## src/rtl/cpu_wb_arbiter.sv

```systemverilog
// Writeback arbiter and register scoreboard for the CPU register file port.
// Ports: clk_i/rst_i (sync, active-high); issue_* and raddr*/hazard* toward
// decode; alu_*/lsu_* valid/ready result inputs; waddr_o/wdata_o/write_en_o
// registered register-file write port; err_o sticky unexpected-result flag.
module cpu_wb_arbiter #(
   parameter int CNT_W = 2
) (
   input  logic        clk_i,
   input  logic        rst_i,
   input  logic        issue_valid_i,
   input  logic [4:0]  issue_rd_i,
   output logic        issue_ready_o,
   input  logic [4:0]  raddr1_i,
   input  logic [4:0]  raddr2_i,
   output logic        hazard1_o,
   output logic        hazard2_o,
   input  logic        alu_valid_i,
   input  logic [4:0]  alu_rd_i,
   input  logic [31:0] alu_data_i,
   output logic        alu_ready_o,
   input  logic        lsu_valid_i,
   input  logic [4:0]  lsu_rd_i,
   input  logic [31:0] lsu_data_i,
   output logic        lsu_ready_o,
   output logic [4:0]  waddr_o,
   output logic [31:0] wdata_o,
   output logic        write_en_o,
   output logic        err_o
);

   localparam logic [CNT_W-1:0] CNT_MAX = '1;
   localparam logic [CNT_W-1:0] CNT_ONE = CNT_W'(1);

   logic [CNT_W-1:0] cnt [1:31];
   logic [CNT_W-1:0] cnt_all [32];
   logic             prio;
   logic             gnt_alu;
   logic             gnt_lsu;
   logic             grant;
   logic             issue_fire;
   logic             retire_hit;
   logic             err_set;
   logic [4:0]       sel_rd;
   logic [31:0]      sel_data;

   // x0 has no counter; expose a full 32-entry view that reads 0 there
   always_comb begin
      cnt_all[0] = '0;
      for (int i = 1; i < 32; i++) begin
         cnt_all[i] = cnt[i];
      end
   end

   assign issue_ready_o = (issue_rd_i == 5'd0) ||
                          (cnt_all[issue_rd_i] != CNT_MAX);
   assign issue_fire    = issue_valid_i && issue_ready_o &&
                          (issue_rd_i != 5'd0);

   assign hazard1_o = cnt_all[raddr1_i] != '0;
   assign hazard2_o = cnt_all[raddr2_i] != '0;

   // prio=1 lets the ALU win a tie, prio=0 the LSU
   assign gnt_alu = alu_valid_i && (!lsu_valid_i || prio);
   assign gnt_lsu = lsu_valid_i && (!alu_valid_i || !prio);
   assign grant   = gnt_alu || gnt_lsu;

   assign alu_ready_o = gnt_alu;
   assign lsu_ready_o = gnt_lsu;

   assign sel_rd   = gnt_alu ? alu_rd_i : lsu_rd_i;
   assign sel_data = gnt_alu ? alu_data_i : lsu_data_i;

   // A retire of the same register this edge already consumes one pending
   // write, so a single outstanding write leaves nothing for this result.
   assign retire_hit = write_en_o && (waddr_o == sel_rd);
   assign err_set    = grant && (sel_rd != 5'd0) &&
                       ((cnt_all[sel_rd] == '0) ||
                        (retire_hit && (cnt_all[sel_rd] == CNT_ONE)));

   always_ff @(posedge clk_i) begin
      if (rst_i) begin
         prio       <= 1'b0;
         write_en_o <= 1'b0;
         waddr_o    <= '0;
         wdata_o    <= '0;
         err_o      <= 1'b0;
         for (int i = 1; i < 32; i++) begin
            cnt[i] <= '0;
         end
      end else begin
         if (alu_valid_i && lsu_valid_i) begin
            prio <= !prio;
         end
         write_en_o <= grant && (sel_rd != 5'd0);
         if (grant) begin
            waddr_o <= sel_rd;
            wdata_o <= sel_data;
         end
         if (err_set) begin
            err_o <= 1'b1;
         end
         // inc and dec together cancel; dec saturates at zero
         for (int i = 1; i < 32; i++) begin
            if (issue_fire && (issue_rd_i == 5'(i)) &&
                !(write_en_o && (waddr_o == 5'(i)))) begin
               cnt[i] <= cnt[i] + CNT_ONE;
            end else if (write_en_o && (waddr_o == 5'(i)) &&
                         !(issue_fire && (issue_rd_i == 5'(i))) &&
                         (cnt[i] != '0)) begin
               cnt[i] <= cnt[i] - CNT_ONE;
            end
         end
      end
   end

endmodule

```

## config.mk

```make
export PLATFORM = ihp-sg13g2
export DESIGN_NAME = cpu_wb_arbiter
export DESIGN_NICKNAME = d
export VERILOG_FILES = /design/src/rtl/cpu_wb_arbiter.sv
export SDC_FILE = /design/constraint.sdc
export NUM_CORES = 1
export LEC_CHECK = 0
export ABC_AREA = 0
export BUFFER_PORTS_ARGS = -buffer_cell sg13g2_buf_2
export CORE_MARGIN = 24
export CORE_UTILIZATION = 60
export DETAILED_ROUTE_END_ITERATION = 7
export PLACE_DENSITY_LB_ADDON = 0.15
export SYNTH_ARGS = -nofsm -noshare
export SYNTH_HDL_FRONTEND = slang
export SYNTH_SLANG_ARGS = --single-unit
```

## constraint.sdc

```tcl
create_clock -name clk_i -period 4.9 [get_ports clk_i]
set_input_delay 0 -clock clk_i [delete_from_list [all_inputs] [get_ports clk_i]]
set_output_delay 0 -clock clk_i [all_outputs]
set_load 0.02 [all_outputs]
```

## After elaboration in Yosys (flattened, before gate mapping)

Memory sizes are Yosys's and may differ from the RTL's.
Index checks and enable logic that the tools add are counted.

| operators by class | value |
|---|---|
| equal/unequal tests | 65 |
| multiplexer cells | 295 |
| $lt $le $gt $ge | 4 |
| reduce and logical (&&, ||, !) cells | 271 |
| bitwise operators | 66 |
| add/subtract/negate cells | 62 |

Operator list:

| operator | count |
|---|---|
| $mux W1 | 219 |
| $logic_and A1 B1 Y1 | 164 |
| $eq A5 B5 Y1 const B | 32 |
| $mux W2 | 70 |
| $eq A5 B4 Y1 const B | 16 |
| $reduce_bool A2 Y1 | 33 |
| $logic_not A1 Y1 | 65 |
| $add A2 B1 Y2 const B | 31 |
| $or A1 B1 Y1 | 62 |
| $sub A2 B1 Y2 const B | 31 |
| $bmux W2 S5 | 4 |
| $eq A5 B3 Y1 const B | 8 |
| $mux W32 | 1 |
| $ge A6 B6 Y1 const B | 4 |
| $not A5 Y6 | 4 |
| $eq A5 B2 Y1 const B | 4 |
| $eq A5 B1 Y1 const B | 2 |
| $reduce_bool A5 Y1 | 2 |
| $eq A5 B5 Y1 | 1 |
| $logic_not A5 Y1 | 1 |
| $logic_or A1 B1 Y1 | 5 |
| $mux W5 | 1 |
| $eq A2 B1 Y1 const B | 1 |
| $logic_not A2 Y1 | 1 |
| $ne A2 B2 Y1 const B | 1 |

| storage, ports and cells | value |
|---|---|
| bits in writable memories | 62 |
| output and inout port bits | 44 |
| bits of input ports | 94 |
| register bits | 40 |
| memories | 1 |
| word-level logic and storage cells | 769 |

Memory list:

| memory | depth | width | rd ports | clocked after memory_dff | write ports | line | text |
|---|---|---|---|---|---|---|---|
| cnt | 31 | 2 | 31 | 0 | 31 | 34 | `logic [CNT_W-1:0] cnt [1:31];` |

## Longest topological paths before layout

| depth | value |
|---|---|
| depth in word-level cells | 17 |
| depth in mapped cells | 12 |
| gate-level depth less buffers | 9 |

## Worst setup path before layout

OpenSTA, ideal clock, no wires.

| path | value |
|---|---|
| path kind | register -> register |
| start point | register prio |
| end point | register err_o |
| clock period less this slack | 1550 ps |
| library setup time | 117 ps |
| stages on the path, launching flop included | 10 |
| buffers on the path | 1 |
| setup slack | 3350 ps |
| arrival | 1433 ps |
| required time | 4783 ps |
| cell sequence | dfrbpq_1 > nand2b_1 > buf_2 > a21oi_1 > nor2_1 > mux2_1 > a221oi_1 > a221oi_1 > a221oi_1 > a21o_1 |

| between the ends | value |
|---|---|
| word-level cells in the longest chain between the ends | 11 |
| elaborated cells between the ends (all ways) | 20 |
| classes of those cells | 2 x eq/ne; 4 x mux; 1 x bitwise; 13 x reduce/logical |

RTL lines:

| what | line | text |
|---|---|---|
| start, declared | 36 | `logic prio;` |
| start signal, assigned | 92 | `prio <= !prio;` |
| $logic_or A1 B1 Y1 | 63 | `assign gnt_alu = alu_valid_i && (!lsu_valid_i \|\| prio);` |
| $logic_and A1 B1 Y1 | 63 |  |
| $mux W5 | 70 | `assign sel_rd = gnt_alu ? alu_rd_i : lsu_rd_i;` |
| $not A5 Y6 (not written as such) | 77, 78 |  |
| $bmux W2 S5 | 77, 78 |  |
| $mux W2 (not written as such) (2 in a row) | 77, 78 |  |
| $eq A2 B1 Y1 | 78 | `(retire_hit && (cnt_all[sel_rd] == CNT_ONE)));` |
| $logic_and A1 B1 Y1 | 78 |  |
| $logic_or A1 B1 Y1 | 77 | `((cnt_all[sel_rd] == '0) \|\|` |
| $logic_and A1 B1 Y1 * | 76 | `assign err_set = grant && (sel_rd != 5'd0) &&` |
| end signal, assigned | 86 | `err_o <= 1'b0;` |
| end signal, assigned | 100 | `err_o <= 1'b1;` |
| end, declared | 28 | `output logic err_o` |

Mark *: on every way between the ends. The rest lies on a longest branch, timed or not. The select of a mux whose other input is x is not followed.
A chain may end at the register's enable or synchronous reset.

## Final worst setup path

Ends and elaborated chain as after synthesis.

==> metrics.yaml <==
final_layout:
  antenna_cells: 0
  final_layout_size_suffix_gt1_share_pct: 12.0
  final_cell_mix: "nor2_1, a21oi_1, buf_2"
  syn_to_final_growth_pct: 22.3
  fillers: 1079
  utilization_pct: 76.3
  fin_nets: 1524
  layout_commonest_cell: "nor2_1"
global_routing:
  grt_max_degree: 17
  grt_pass1_vias: 8974
  grt_overflow: 0
  antenna_found_initial: 0
  grt_usage_pct: 12.8
  grt_pass1_wl_um: 65000
route:
  routed_wl_um: 43000
  dr_total_vias: 9576
  wl_metal4_um: 3890
  route.detailed.drc: 0
  wirelength_metal2_um: 21100
  metal3_wirelength_um: 17900
  avgViaCountPerCell: 6.66
  avgRoutedWirePerCell_um: 29.9
  dr.pass1.iters: 5
  ant_nets: 0
  drt_iter0_drc: 780
worst_setup_path:
  worstPathCellList: "nand2b_1 -> and3_1 -> nor2_1 -> buf_1 -> mux4_1 -> mux2_1 -> a221oi_1 -> a21o_1"
  cp-start-kind: "flop"
  reg2reg_slack_ns: 2.73
  reg2reg_from: "prio$_SDFFE_PP0P_"
  timing.rr.end: "err_o$_SDFFE_PP0P_"
  path_class: "flop to flop"
  crit_fanout: 8
  cp_data_required_time_ns: 5.09
  critPathMaxStageDelay_ns: 0.37
  rr_worst_depth: 8
  crit_path_end_kind: "flop"
  worst_path_max_delay_cell: "nor2_1"
  critical_path.top_delay_family: "simple AND/OR/NAND/NOR gates"
  worstPathArrival_ns: 2.36
  path_buf_inv: 1
outcome:
  status: "complete, but fails checks"
  violations: "fanout limit"
synth:
  synth-seq-cells: 102
  syn_area_sq_um: 15600
  yosysUniqueCellTypes: 37
  syn_avg_cell_area_sq_um: 13.6
  yosysSeqAreaShare_pct: 32.1
  ys_dominant_reg_cell: "dfrbpq_1"
  synthCells: 1142
  synth_warnings: 2
pwr:
  swShare_pct: 20.0
  power.density_nw_per_um2: 120
  p_comb_share_pct: 15.2
  p_leak_uw: 0.493
  clkPwrFrac_pct: 33.2
  p_switching_uw: 455
  ir_worst_vdd_v: 0.00377
  pwr-share-seq_pct: 51.6
  p_int_uw: 1820
placement:
  hpwl_um: 32200
  preCtsSetupSlack_ns: 2.64
  place.gp.congestion: 0.588
  port_buffers: 137
die:
  rows: 41
  die_w_um: 209
  start_util_pct: 62.4
  die_area_sq_um: 43700
  taps: 0
  ioPinCount: 138
  die_height_um: 209
  core-area_sq_um: 24900
clock_network:
  cts_resized: 0
  clk_latency_ns: 0.31
  postCtsSetupBuffers: 0
  cts_sinks: 102
  clk_pin_slew_ns: 0.03
  root_buffer: "buf_8"
  cts_buffer_depth: 2
  numCtsBuffers: 17
  htree_levels: 4
  cts_tree: "done"
timing:
  fin_tns_setup_ns: 0
  grt_setup_unrepaired: "no"
  hold_ws_ns: 0.0892
  slew_violations: 0
  hold_viol_final: 0
  clock.fmax_mhz: 461
  period_minus_slack_ns: 2.17
  setup_ws_ns: 2.73
  drv_fanout: 1
  relSlewSlack_pct: 78.6
  setup_viol: 0
  tightest_slew_ns: 0.536
  fin_crit_sh_pct: 44.3
  finClkSkew_ns: 0.00421
min_path:
  hold_depth: 6
  hp-start: "lsu_rd_i[4]"
  min_to: "waddr_o[4]$_SDFFE_PP0P_"
  hold_class: "primary input to flop"
job:
  maxCapViolCount: 0
## registers in the layout (all words and copies together) (netlist names)
signal / count
write_en_o: 1
err_o: 1
prio: 1
cnt: 62
wdata_o: 32
waddr_o: 5
## worst max path at each step
stage,from,to,slack (ns),depth (start not counted)
finish,prio$_SDFFE_PP0P_,err_o$_SDFFE_PP0P_,2.73,8
global route,prio$_SDFFE_PP0P_,wdata_o[0]$_SDFFE_PP0P_,2.62,11
CTS,prio$_SDFFE_PP0P_,err_o$_SDFFE_PP0P_,2.82,8
detailed placement,issue_rd_i[1],cnt[0][2]$_DFFE_PP_,2.64,13
global placement,issue_rd_i[1],cnt[0][2]$_DFFE_PP_,2.71,13
floorplan,prio$_SDFFE_PP0P_,err_o$_SDFFE_PP0P_,3.35,9
## cell families after synthesis
logic type | share of synthesized area (%)
and+or+nand+nor | 30.1
AOI/OAI and AO/OA | 15.3
buffers and inverters | 8.60
DFF | 32.1
muxes | 13.7
xor gates and xnor gates | 0.0933
other | 0.0466
## Yosys cell counts (7+ instances only)
library cell,number,area share [%]
a21o_1,8,0.65
a21oi_1,152,8.9
a21oi_2,10,0.93
a221oi_1,13,1.2
a22oi_1,18,1.3
and2_1,24,1.4
and3_1,8,0.65
buf_1,92,4.3
buf_2,11,0.64
buf_4,7,0.65
dfrbpq_1,102,32
inv_1,65,2.3
mux2_1,44,5.1
mux4_1,35,8.6
nand2_1,133,6.2
nand2b_1,19,1.1
nand3_1,57,3.3
nand3b_1,20,1.6
nand4_1,21,1.5
nor2_1,153,7.1
nor2b_1,24,1.4
nor3_1,30,1.7
nor4_1,10,0.70
o21ai_1,41,2.4
or2_1,7,0.41
or4_1,19,1.8
## final cells by class
class	count	area (sq um)	area share, %
Clock inverter	10	54.4	0.286
Sequential cell	102	5000	26.3
Timing Repair Buffer	282	2910	15.3
Inverter	65	354	1.86
Clock buffer	17	749	3.94
Tie cell	102	740	3.89
Multi-Input combinational cell	860	9220	48.5
## worst register-to-register path, stage delays in order, from the launching register on
cell      delay [ns]
dfrbpq_1        0.21
nand2b_1        0.23
and3_1          0.16
nor2_1          0.37
buf_1           0.31
mux4_1          0.31
mux2_1          0.14
a221oi_1        0.22
a21o_1          0.12
## layer usage
layer | share of wire [%] | vias up | track usage (%)
Metal4 | 9.0 | 13 | 0.905
Metal5 | 0.28 | - | 0.0627
Metal1 | - | 4557 | -
Metal3 | 42 | 610 | 19.0
Metal2 | 49 | 4396 | 32.8
## repair_timing
action,in CTS,in global routing
endpoints found under the hold margin,35,0
hold buffers,68,0
setup endpoints to repair,0,0
## power by group through the flow
stage | sequential (uW) | combinational, uW | clock (uW)
floorplan | 1190 | 188 | 0
global placement | 1180 | 283 | 0
detailed placement | 1180 | 287 | 0
CTS | 1170 | 332 | 766
global route | 1180 | 370 | 796
finish | 1180 | 346 | 756
## metrics by stage
| stage | power, uW | area [sq um] | std cells |
|---|---|---|---|
| after floorplan | 1380 | 16300 | 1243 |
| after global placement | 1470 | 17100 | 1343 |
| after detailed placement | 1470 | 17100 | 1343 |
| after CTS | 2270 | 19000 | 1438 |
| after global routing | 2340 | 19000 | 1438 |
| final | 2280 | 19000 | 1438 |
No activity file was read; power rests on OpenSTA's default activity.
